==> src/rtl/legv8_ctrl_pkg.sv <==
// rtl/legv8_ctrl_pkg.sv - shared encodings for the LEGv8 control sequencer
//
// Purpose: state and instruction-class encodings plus the illegal opcode
// pattern, shared by the sequencer and its class encoder.
// Ports: none (package).
package legv8_ctrl_pkg;

  typedef enum logic [1:0] {
    ST_IF   = 2'd0,
    ST_EX   = 2'd1,
    ST_WAIT = 2'd2
  } state_e;

  typedef enum logic [1:0] {
    IC_DATA_IMM = 2'd0,
    IC_BRANCH   = 2'd1,
    IC_MEM      = 2'd2,
    IC_DATA_REG = 2'd3
  } iclass_e;

  // imem_rdata[28:26] value that marks an unallocated encoding.
  localparam logic [2:0] ILLEGAL_OP = 3'b000;

endpackage

==> src/rtl/legv8_iclass_encoder.sv <==
// rtl/legv8_iclass_encoder.sv - combinational instruction-class decoder
//
// Purpose: maps instruction bits [28:25] to the 2-bit execution class.
// Ports:
//   ir_field  in  4  instruction bits [28:25] (ir_field[0] = bit 25)
//   iclass    out 2  DataImm / Branch / Mem / DataReg
module legv8_iclass_encoder
  import legv8_ctrl_pkg::*;
(
  input  logic [3:0] ir_field,
  output iclass_e    iclass
);

  logic b27, b26, b25;
  // Bit 28 belongs to the decoded field but does not affect the class.
  logic unused_b28;

  assign unused_b28 = ir_field[3];
  assign b27 = ir_field[2];
  assign b26 = ir_field[1];
  assign b25 = ir_field[0];

  assign iclass = iclass_e'({b27, (~b27 & b26) | (b27 & b25)});

endmodule

==> src/rtl/legv8_ctrl_sequencer.sv <==
// rtl/legv8_ctrl_sequencer.sv - multi-cycle fetch/execute control sequencer
//
// Purpose: fetches an instruction over a req/ack handshake, latches it,
// runs a class-dependent number of execute steps and stalls on data memory
// for the Mem class.
// Ports:
//   clock, reset (async, active-low), run
//   imem_req/imem_ack/imem_rdata  instruction fetch handshake
//   dmem_req/dmem_ack             data memory handshake (Mem class)
//   ir, iclass, state, ex_step, ex_last   registered status
//   ir_load, pc_inc               fetch handshake pulses
//   illegal                       sticky unallocated-encoding flag
module legv8_ctrl_sequencer
  import legv8_ctrl_pkg::*;
#(
  parameter int MAX_EX     = 4,
  parameter int EX_LEN_IMM = 1,
  parameter int EX_LEN_BR  = 1,
  parameter int EX_LEN_MEM = 2,
  parameter int EX_LEN_REG = 1,
  localparam int STEP_W    = (MAX_EX > 1) ? $clog2(MAX_EX) : 1
) (
  input  logic              clock,
  input  logic              reset,
  input  logic              run,
  output logic              imem_req,
  input  logic              imem_ack,
  input  logic [31:0]       imem_rdata,
  output logic              dmem_req,
  input  logic              dmem_ack,
  output logic [31:0]       ir,
  output logic [1:0]        iclass,
  output logic [1:0]        state,
  output logic [STEP_W-1:0] ex_step,
  output logic              ex_last,
  output logic              ir_load,
  output logic              pc_inc,
  output logic              illegal
);

  // Final step index per class; lengths are fixed at elaboration.
  localparam logic [STEP_W-1:0] LAST_IMM = STEP_W'(EX_LEN_IMM - 1);
  localparam logic [STEP_W-1:0] LAST_BR  = STEP_W'(EX_LEN_BR - 1);
  localparam logic [STEP_W-1:0] LAST_MEM = STEP_W'(EX_LEN_MEM - 1);
  localparam logic [STEP_W-1:0] LAST_REG = STEP_W'(EX_LEN_REG - 1);

  state_e            state_q, state_d;
  logic [31:0]       ir_q, ir_d;
  logic [STEP_W-1:0] ex_step_q, ex_step_d;
  logic              illegal_q, illegal_d;
  // A fetch request was raised and not yet accepted; holds imem_req up.
  logic              pend_q, pend_d;
  // Clear during reset and until the first edge after release, so that no
  // request can appear combinationally off run while reset is releasing.
  logic              armed_q, armed_d;

  iclass_e           cls;
  logic [STEP_W-1:0] last_step;
  logic              at_last;
  logic              fetch_hs;

  legv8_iclass_encoder u_iclass_encoder (
    .ir_field (ir_q[28:25]),
    .iclass   (cls)
  );

  always_comb begin
    last_step = LAST_IMM;
    case (cls)
      IC_DATA_IMM: last_step = LAST_IMM;
      IC_BRANCH:   last_step = LAST_BR;
      IC_MEM:      last_step = LAST_MEM;
      IC_DATA_REG: last_step = LAST_REG;
      default:     last_step = LAST_IMM;
    endcase
  end

  assign at_last = (ex_step_q == last_step);

  always_comb begin
    state_d   = state_q;
    ir_d      = ir_q;
    ex_step_d = ex_step_q;
    illegal_d = illegal_q;
    pend_d    = pend_q;
    armed_d   = 1'b1;
    imem_req  = 1'b0;
    dmem_req  = 1'b0;
    ex_last   = 1'b0;
    fetch_hs  = 1'b0;

    case (state_q)
      ST_IF: begin
        imem_req = armed_q & (run | pend_q);
        fetch_hs = imem_req & imem_ack;
        pend_d   = imem_req & ~imem_ack;
        if (fetch_hs) begin
          ir_d = imem_rdata;
          if (imem_rdata[28:26] == ILLEGAL_OP) begin
            // Unallocated encoding: flag it and go straight back to fetch.
            illegal_d = 1'b1;
          end else begin
            state_d   = ST_EX;
            ex_step_d = '0;
          end
        end
      end

      ST_EX: begin
        ex_last = at_last;
        if (at_last) begin
          if (cls == IC_MEM) begin
            dmem_req = 1'b1;
            if (dmem_ack) begin
              state_d   = ST_IF;
              ex_step_d = '0;
            end else begin
              // ex_step stays at the final index for the whole stall.
              state_d = ST_WAIT;
            end
          end else begin
            state_d   = ST_IF;
            ex_step_d = '0;
          end
        end else begin
          ex_step_d = ex_step_q + 1'b1;
        end
      end

      ST_WAIT: begin
        dmem_req = 1'b1;
        ex_last  = 1'b1;
        if (dmem_ack) begin
          state_d   = ST_IF;
          ex_step_d = '0;
        end
      end

      default: begin
        state_d   = ST_IF;
        ex_step_d = '0;
      end
    endcase
  end

  always_ff @(posedge clock or negedge reset) begin
    if (!reset) begin
      state_q   <= ST_IF;
      ir_q      <= '0;
      ex_step_q <= '0;
      illegal_q <= 1'b0;
      pend_q    <= 1'b0;
      armed_q   <= 1'b0;
    end else begin
      state_q   <= state_d;
      ir_q      <= ir_d;
      ex_step_q <= ex_step_d;
      illegal_q <= illegal_d;
      pend_q    <= pend_d;
      armed_q   <= armed_d;
    end
  end

  assign ir      = ir_q;
  assign iclass  = cls;
  assign state   = state_q;
  assign ex_step = ex_step_q;
  assign ir_load = fetch_hs;
  assign pc_inc  = fetch_hs;
  assign illegal = illegal_q;

endmodule

==> config.mk <==
export PLATFORM = ihp-sg13g2
export DESIGN_NAME = legv8_ctrl_sequencer
export DESIGN_NICKNAME = d
export VERILOG_FILES = /design/src/rtl/legv8_ctrl_pkg.sv /design/src/rtl/legv8_iclass_encoder.sv /design/src/rtl/legv8_ctrl_sequencer.sv
export SDC_FILE = /design/constraint.sdc
export NUM_CORES = 1
export LEC_CHECK = 0
export BUFFER_PORTS_ARGS = -buffer_cell sg13g2_buf_2
export CAP_MARGIN = 10
export CORE_AREA = 22 22 101 104
export DETAILED_ROUTE_END_ITERATION = 12
export DIE_AREA = 0 0 123 126
export GPL_TIMING_DRIVEN = 0
export PLACE_DENSITY = 0.84
export SLEW_MARGIN = 20
export SYNTH_ARGS = -nofsm -noshare
export SYNTH_HDL_FRONTEND = slang
export SYNTH_SLANG_ARGS = --single-unit
==> constraint.sdc <==
create_clock -name clock -period 2.75 [get_ports clock]
set_input_delay 0.4125 -clock clock [delete_from_list [all_inputs] [get_ports clock]]
set_output_delay 0.4125 -clock clock [all_outputs]
set_load 0.05 [all_outputs]
==> impl_metrics.py, run 1 <==
metrics = {
    "worst_setup_path": {
        "cp_cell_sequence": "buf_2 > o21ai_1 > nor4_2 > buf_8 > buf_1 > buf_16 > buf_1 > buf_2",
        "reg2reg_slack_ps": 1120,
        "cp-end-kind": "output pin",
        "worstPathRequired_ps": 2340,
        "cpMaxStageDelayCell": "buf_1",
        "crit_buf_inv": 6,
        "critical_path.max_fanout": 8,
        "worstPathArrival_ps": 1530,
        "path_class": "input pin to output pin",
        "path_delay_family": "buffers and inverters",
        "cpPeakStageDelay_ps": 300,
        "startpoint_type": "input pin",
    },
    "timing": {
        "worstMarginPinSlew_ps": 358,
        "period_share": 0.707,
        "relSlewSlack": 0.857,
        "finalHoldViolCount": 0,
        "finalSetupViolCount": 0,
        "min_period_ps": 1940,
        "rsz0062_at_grt": "false",
        "max_freq_mhz": 514,
        "drv_fanout": 0,
        "clock_skew_ps": 1.81,
        "drv_slew": 0,
        "final.setup.tns_ps": 0,
    },
    "synthesis": {
        "synth_top_area_cell": "dfrbpq_1",
        "ys_seq_area_frac": 0.631,
        "syn-num-nets": 150,
        "synth_top_area_frac": 0.631,
        "synth.area.top_cells": "dfrbpq_1 63%, mux2_1 16%, buf_16 4.5%",
        "syn_inst": 113,
        "yosysWarnings": 1,
        "synth_ff_type": "dfrbpq_1",
        "avgSynthCellArea_um2": 26.8,
        "ys_top_cells_by_count": "39 x dfrbpq_1, 27 x mux2_1, 6 x o21ai_1",
        "synth.most_common_cell": "dfrbpq_1",
        "synth-seq-cells": 39,
        "synthesis.area_um2": 3030,
        "yosysUniqueCellTypes": 23,
    },
    "power": {
        "power_density_nw_per_um2": 615,
        "p_sw_uw": 853,
        "intPower_uw": 1590,
        "seq_power_share": 0.496,
        "p_leak_uw": 0.172,
        "combPwrFrac": 0.407,
        "netSwitchingFraction": 0.349,
        "irDropWorstVdd_v": 0.00312,
        "pwr-share-clk": 0.097,
    },
    "clocking": {
        "clk_pin_slew_ps": 40,
        "post-cts-setup-buffers": 0,
        "cts_buffer_depth": 2,
        "cts_buffers": 9,
        "clock_sinks": 39,
        "clk_latency_ps": 220,
        "holdBufCountCts": 0,
        "ctsRootBufferMaster": "buf_4",
        "cts_tree": "built",
        "htreeDepth": 3,
        "post_cts_resized": 0,
    },
    "detailed_routing": {
        "wl_um": 6090,
        "num_vias": 1153,
        "route.antenna.remaining_nets": 0,
        "vias_per_cell": 5.39,
        "routedWlPerCell_um": 28.5,
        "first_pass_iters": 3,
        "drt_iter0_markers": 31,
        "drc_errors": 0,
    },
    "place": {
        "place_hpwl_um": 5120,
        "numPortBuffers": 80,
        "gp_congestion": 0.587,
    },
    "run_status": {
        "status": "completed",
    },
    "grt": {
        "gr-usage-all-layers": 0.0555,
        "grt_max_degree": 9,
        "grt_pass1_vias": 1276,
        "overflow": 0,
        "antenna_found_initial": 0,
        "grt_pass1_wl_um": 8960,
    },
    "die": {
        "nWellTaps": 0,
        "die_w_um": 123,
        "die-area_um2": 15500,
        "start_util": 0.484,
        "io_pins": 81,
        "rows": 21,
        "core_area_um2": 6250,
        "chipHeight_um": 126,
    },
    "final_layout": {
        "regArea_um2": 1910,
        "drive_gt1_frac": 0.463,
        "utilization": 0.635,
        "fin_nets": 252,
        "fill_cells": 312,
        "area_growth_pct": 31.1,
        "multi_input_area_um2": 918,
        "antenna_cells": 0,
    },
    "flow_run": {
        "max_cap_violations": 0,
    },
    "hold_path": {
        "hp-class": "flop to flop",
    },
}
[worst register-to-register path: stages, from the launching register on]
cell	delay, ps
dfrbpq_1	180
buf_1	140
nor4_2	200
buf_8	120
buf_1	300
buf_16	160
buf_1	210
mux2_1	210
[power groups by stage]
| stage | clock [uW] | combinational [uW] | sequential (uW) |
|---|---|---|---|
| finish | 236 | 995 | 1210 |
| global route | 262 | 1040 | 1240 |
| CTS | 243 | 1010 | 1220 |
| detailed placement | 0 | 1010 | 1220 |
| global placement | 0 | 990 | 1220 |
| floorplan | 0 | 297 | 1620 |
[worst paths after layout]
kind / startpoint / end / depth (start not counted)
worst min-delay path: illegal / illegal / 1
max in group asynchronous: reset / ex_step[0] / 3
worst min register to register: illegal / illegal / 1
min in group asynchronous: reset / pend_q / 2
worst max-delay path: run / pc_inc / 8
worst max register to register: state[1] / ir[0] / 7
[flip-flops by register name (all words and copies together), names as in the netlist]
signal and count:
illegal 1, armed_q 1, ir 32, state 2, ex_step 2, pend_q 1
[cells in the final DEF (no fill, tap or decap)]
cell	count
mux2_2	5
nor4_1	1
buf_16	3
o21ai_1	6
buf_2	80
tiehi	1
nor3_1	2
mux2_1	27
nand4_1	1
nand3_1	1
nor2b_1	3
nor4_2	1
buf_1	13
nand2b_1	4
buf_4	9
a221oi_1	1
inv_1	4
buf_8	1
a21o_1	3
dfrbpq_1	39
or3_1	1
a21oi_1	3
nand2_1	2
xor2_1	1
or2_1	2
[routing by layer]
layer / global-route usage / vias up / wire length (um) / share of wire
Metal1: - / 632 / - / -
Metal2: 0.129 / 517 / 3100 / 0.51
Metal3: 0.0968 / 4 / 2990 / 0.49
Metal4: 0 / 0 / 9 / 0.0015
Metal5: 0 / - / 0 / 0
[area by class of cell]
class,instances,area share
Sequential cell,39,0.481
Multi-Input combinational cell,64,0.231
Timing Repair Buffer,91,0.203
Buffer,6,0.0439
Clock buffer,9,0.0329
Inverter,3,0.00412
Tie cell,1,0.00183
Clock inverter,1,0.00137
[logic make-up after synthesis]
kind of cell / after synthesis / synth area share
AO/OA/AOI/OAI: 13 / 0.0444
buffers and inverters: 9 / 0.0629
multiplexers: 32 / 0.195
AND/OR/NAND/NOR: 18 / 0.0594
flip-flops: 39 / 0.631
other: 1 / 0.00240
XOR/XNOR: 1 / 0.00480
[through the flow]
| stage | power (uW) | hold WS, ps | setup slack (ps) | area (um^2) | std cells |
|---|---|---|---|---|---|
| after global placement | 2210 | 274 | 1160 | 3750 | 193 |
| after floorplan | 1920 | 271 | 1250 | 3030 | 113 |
| after CTS | 2470 | 298 | 784 | 3970 | 214 |
| final | 2440 | 293 | 806 | 3970 | 214 |
| after detailed placement | 2230 | 286 | 792 | 3830 | 204 |
| after global routing | 2540 | 297 | 705 | 3970 | 214 |
No activity file was read; power rests on OpenSTA's default activity.
==> inputs of run 2 (changes only) <==
Settings changed: ABC_AREA set to 1, CORE_AREA 22 22 101 104 to 22 22 108 111, DIE_AREA 0 0 123 126 to 0 0 130 133, PLACE_DENSITY 0.84 to 0.77.
Clock period 2.75 ns to 1.64 ns, I/O delays scaled along.
==> run 2 against run 1 <==
  * Critical path depth shrank 1
  * Routed wire length is 14% higher
  * Register-to-register slack got worse by 750 ps
  * Clock-buffer cell count did not move
  * Clock power grew 69%
  * Sequential share of layout area decreased by 1.3 points
  * Largest power group unchanged
  * Highest routed layer unchanged
==> impl_metrics.py, run 2 <==
metrics = {
    "timing": {
        "relSlewSlack": 0.906,
        "finalHoldViolCount": 0,
        "final.setup.tns_ps": 0,
        "rsz0062_at_grt": "false",
        "clock_skew_ps": 3.55,
        "max_freq_mhz": 687,
        "drv_fanout": 0,
        "drv_slew": 0,
        "worstMarginPinSlew_ps": 236,
        "finalSetupViolCount": 0,
        "min_period_ps": 1460,
        "period_share": 0.888,
    },
    "clocking": {
        "clk_pin_slew_ps": 40,
        "cts_buffers": 9,
        "ctsRootBufferMaster": "buf_4",
        "post-cts-setup-buffers": 0,
        "htreeDepth": 3,
        "cts_tree": "built",
        "holdBufCountCts": 0,
        "clock_sinks": 39,
        "post_cts_resized": 0,
        "cts_buffer_depth": 2,
        "clk_latency_ps": 220,
    },
    "worst_setup_path": {
        "worstPathArrival_ps": 1210,
        "startpoint_type": "flop",
        "cp-end-kind": "output pin",
        "reg2reg_depth": 9,
        "cp_common_cell": "buf_1",
        "cpPeakStageDelay_ps": 210,
        "cp_cell_sequence": "nor2_1 > nand2_2 > buf_4 > buf_1 > inv_1 > buf_1 > buf_2",
        "path_class": "flop to output pin",
        "worstPathRequired_ps": 1390,
        "critical_path.max_fanout": 8,
        "cpMaxStageDelayCell": "dfrbpq_1",
    },
    "grt": {
        "overflow": 0,
        "grt_pass1_vias": 1565,
        "antenna_found_initial": 0,
        "grt_max_degree": 9,
        "gr-usage-all-layers": 0.0560,
        "grt_pass1_wl_um": 10300,
    },
    "power": {
        "p_leak_uw": 0.231,
        "power_density_nw_per_um2": 917,
        "total_power_uw": 3740,
        "irDropWorstVdd_v": 0.00675,
    },
    "detailed_routing": {
        "drt_iter0_markers": 33,
        "wl_metal3_um": 3050,
        "drt-metal2-wl_um": 3830,
        "drc_errors": 0,
        "routedWlPerCell_um": 23.2,
        "route.antenna.remaining_nets": 0,
        "wl_um": 6950,
        "first_pass_iters": 4,
        "vias_per_cell": 4.89,
        "wl_metal4_um": 63,
        "num_vias": 1467,
    },
    "synthesis": {
        "avgSynthCellArea_um2": 15.8,
        "yosysWarnings": 1,
        "syn_inst": 197,
        "synth.area.top_cells": "dfrbpq_1 61%, nand2_1 11%, o21ai_1 10%",
        "synth_top_area_frac": 0.613,
        "synth_top_area_cell": "dfrbpq_1",
        "synthesis.area_um2": 3120,
        "ys_top_cells_by_count": "46 x inv_1, 46 x nand2_1, 39 x dfrbpq_1",
        "synth_ff_type": "dfrbpq_1",
        "synth-seq-cells": 39,
        "ys_seq_area_frac": 0.613,
        "yosysUniqueCellTypes": 16,
        "syn-num-nets": 234,
    },
    "final_layout": {
        "layout_common_cells": "80 x buf_2, 47 x inv_1, 46 x nand2_1",
        "largest_register_ffs": 32,
        "fin_nets": 338,
        "antenna_cells": 0,
        "area_growth_pct": 30.7,
        "drive_gt1_frac": 0.320,
        "layout_commonest_cell": "buf_2",
    },
    "die": {
        "die_w_um": 130,
        "core_area_um2": 7470,
        "rows": 23,
        "start_util": 0.418,
        "die-area_um2": 17300,
        "nWellTaps": 0,
        "io_pins": 81,
        "chipHeight_um": 133,
    },
    "flow_run": {
        "max_cap_violations": 0,
    },
    "hold_path": {
        "hp-class": "input pin to flop",
        "hold_depth": 3,
    },
    "place": {
        "numPortBuffers": 80,
        "gp_congestion": 0.546,
        "place_hpwl_um": 5710,
    },
    "run_status": {
        "status": "completed",
    },
}
## run 2: cell count changes in the layout (fill, tap and decap cells not counted), sizes merged, moves of 2 or more
cell,previous run,this run
inv,4,47
nand2,2,47
or2,2,0
buf,106,111
nor4,2,0
a21o,3,1
a21oi,3,5
nand2b,4,0
nor2,0,5
mux2,32,0
o21ai,6,35
## run 2: worst paths after layout
path / startpoint / endpoint / slack (ps)
worst max-delay path: state[1] / pc_inc / 180
worst min-delay path: imem_rdata[23] / ir[23] / 190
worst max register to register: pend_q / ir[11] / 370
worst min register to register: ir[23] / ir[23] / 290
max in group asynchronous: reset / ir[15] / 650
min in group asynchronous: reset / state[0] / 430
## run 2: cells by family (layout without fill, tap and decap cells)
kind of cell | Yosys count | after routing | share of synthesized area
AO/OA/AOI/OAI | 41 | 41 | 0.120
buffers and inverters | 55 | 158 | 0.113
flip-flops | 39 | 39 | 0.613
other | 1 | 1 | 0.00233
AND/OR/NAND/NOR | 61 | 61 | 0.152
## run 2: per-stage QoR
| stage | utilization | setup WS, ps | area (um^2) | hold WS (ps) | cells |
|---|---|---|---|---|---|
| floorplan | - | 268 | 3120 | 277 | 197 |
| global placement | 0.515 | 483 | 3840 | 273 | 277 |
| detailed placement | 0.527 | 223 | 3940 | 280 | 290 |
| CTS | 0.546 | 141 | 4080 | 182 | 300 |
| global route | 0.546 | 45.4 | 4080 | 174 | 300 |
| finish | 0.546 | 184 | 4080 | 194 | 300 |
## run 2: area by class of cell
type / count / area (um^2)
multi-input cells: 102 / 849
repair buffers: 93 / 820
clock inverters: 1 / 5.44
flip-flops and latches: 39 / 1910
tie cells: 1 / 7.26
fillers: 447 / 3390
clock buffers: 9 / 131
plain buffers: 9 / 102
inverters: 46 / 250
## run 2: critical path, delay by kind of cell (launching register included)
| kind | cells | cell delay, ps |
|---|---|---|
| flip-flops | 1 | 210 |
| AND/OR/NAND/NOR | 2 | 240 |
| buffers and inverters | 5 | 550 |
## run 2: report_power, final
part | internal [uW] | switching [uW] | total (uW)
clock network | 202 | 195 | 398
logic | 392 | 1030 | 1420
registers | 1790 | 126 | 1910
## run 2: per-layer routing
layer | global-route usage | vias to the layer above | share of wire
Metal3 | 0.0868 | 16 | 0.44
Metal4 | 0 | 0 | 0.0091
Metal2 | 0.145 | 614 | 0.55
Metal5 | 0 | - | 0
Metal1 | - | 837 | -
==> inputs of run 3 (changes only) <==
Settings changed: GPL_TIMING_DRIVEN 0 to unset.
==> run 3 against run 2 <==
  * Combinational power is essentially flat
  * Clock power barely moved
  * First-iteration DRC count grew to 2.6 times the previous value
  * Clock-buffer cell count unchanged
  * Setup slack improved by 120 ps
  * Design area decreased by 1.5%
  * Via count down 3.3%
  * Critical path type unchanged
  * Highest routed layer unchanged
==> impl_metrics.py, run 3 (synthesized netlist as in run 2, its figures left out) <==
metrics = {
    "run_status": {
        "status": "completed",
    },
    "timing": {
        "finalSetupViolCount": 0,
        "max_freq_mhz": 749,
        "min_period_ps": 1330,
        "period_share": 0.814,
        "layout_setup_ws_ps": 305,
        "rsz0062_at_grt": "false",
        "final.setup.tns_ps": 0,
        "finalHoldViolCount": 0,
        "drv_slew": 0,
        "drv_fanout": 0,
        "clock_skew_ps": 3.43,
        "worstMarginPinSlew_ps": 214,
        "relSlewSlack": 0.915,
    },
    "grt": {
        "antenna_found_initial": 0,
        "grt_max_degree": 9,
        "grt_pass1_vias": 1465,
        "gr-usage-all-layers": 0.0523,
        "grt_pass1_wl_um": 9680,
        "overflow": 0,
    },
    "clocking": {
        "clk_pin_slew_ps": 40,
        "cts_buffer_depth": 2,
        "cts_buffers": 9,
        "holdBufCountCts": 0,
        "clock_sinks": 39,
        "cts_tree": "built",
        "ctsRootBufferMaster": "buf_4",
        "post_cts_resized": 0,
        "clk_latency_ps": 220,
        "htreeDepth": 3,
        "post-cts-setup-buffers": 0,
    },
    "final_layout": {
        "largest_register_ffs": 32,
        "area_growth_pct": 28.7,
        "drive_gt1_frac": 0.319,
        "utilization": 0.537,
        "layout_commonest_cell": "buf_2",
        "antenna_cells": 0,
        "layout_common_cells": "82 x buf_2, 47 x inv_1, 46 x nand2_1",
        "fill_cells": 421,
        "fin_nets": 333,
        "stdcell_area_um2": 4010,
    },
    "detailed_routing": {
        "vias_per_cell": 4.81,
        "drt_iter0_markers": 86,
        "drc_errors": 0,
        "routedWlPerCell_um": 21.5,
        "first_pass_iters": 4,
        "wl_um": 6360,
        "route.antenna.remaining_nets": 0,
        "num_vias": 1419,
    },
    "power": {
        "pwr-share-clk": 0.107,
        "intPower_uw": 2370,
        "netSwitchingFraction": 0.362,
        "irDropWorstVdd_v": 0.00810,
        "combPwrFrac": 0.376,
        "p_sw_uw": 1350,
        "total_power_uw": 3720,
        "p_leak_uw": 0.239,
        "seq_power_share": 0.516,
        "power_density_nw_per_um2": 926,
    },
    "worst_setup_path": {
        "cpPeakStageDelay_ps": 210,
        "startpoint": "ir[27]",
        "worstPathRequired_ps": 1390,
        "worstPathArrival_ps": 1090,
        "startpoint_type": "flop",
        "reg2reg_from": "state[1]",
        "crit_buf_inv": 3,
        "cp-end-kind": "output pin",
        "path_class": "flop to output pin",
        "cp_cell_sequence": "inv_1 > nor2_1 > inv_1 > nand2_1 > nand2_1 > o21ai_1 > buf_2",
        "path_delay_family": "buffers and inverters",
        "critical_path.max_fanout": 4,
        "cpMaxStageDelayCell": "dfrbpq_1",
    },
    "hold_path": {
        "hold_path_startpoint": "imem_rdata[8]",
        "hp-class": "input pin to flop",
    },
    "flow_run": {
        "max_cap_violations": 0,
    },
    "die": {
        "chipHeight_um": 133,
        "rows": 23,
        "die-area_um2": 17300,
        "nWellTaps": 0,
        "core_area_um2": 7470,
        "io_pins": 81,
        "start_util": 0.418,
        "die_w_um": 130,
    },
    "place": {
        "gp_congestion": 0.552,
        "numPortBuffers": 80,
        "placed_cell_area_um2": 3880,
        "dp_slack_ps": 517,
        "place_hpwl_um": 5340,
    },
}
## run 3: per-layer routing
metal / global-route usage / wire length [um] / vias to the layer above
Metal5: 0 / 0 / -
Metal2: 0.130 / 3360 / 587
Metal4: 0 / 92 / 0
Metal1: - / - / 824
Metal3: 0.0848 / 2900 / 8
## run 3: per-stage QoR
step,hold slack (ps),cells
finish,195,295
global route,175,295
CTS,179,295
detailed placement,277,285
global placement,274,285
floorplan,277,197
## run 3: final timing paths
check	slack (ps)	cells past startpoint	endpoint
max	310	7	ex_last
min	200	3	ir[8]
max reg2reg	640	5	ir[11]
min reg2reg	290	1	illegal
max in group asynchronous	1080	2	ir[2]
min in group asynchronous	270	1	ir[6]
## run 3: power by group through the flow
| stage | combinational (uW) | sequential, uW | clock, uW |
|---|---|---|---|
| 2_1_floorplan | 380 | 2510 | 0 |
| 3_3_place_gp | 1400 | 1930 | 0 |
| 3_5_place_dp | 1420 | 1940 | 0 |
| 4_1_cts | 1420 | 1930 | 410 |
| 5_1_grt | 1490 | 1950 | 441 |
| 6_report | 1400 | 1920 | 399 |
## run 3: layout make-up
| type | count | area [um^2] | area share |
|---|---|---|---|
| repair buffers | 97 | 860 | 0.214 |
| clock buffers | 9 | 131 | 0.0325 |
| tie cells | 1 | 7.26 | 0.00181 |
| multi-input cells | 102 | 849 | 0.212 |
| clock inverters | 1 | 5.44 | 0.00136 |
| flip-flops and latches | 39 | 1910 | 0.476 |
| inverters | 46 | 250 | 0.0624 |
## run 3: worst min-delay path: cells and delay by family
| kind | cells | cell delay (ps) |
|---|---|---|
| AOI/OAI and AO/OA | 1 | 50 |
| buffers and inverters | 2 | 90 |
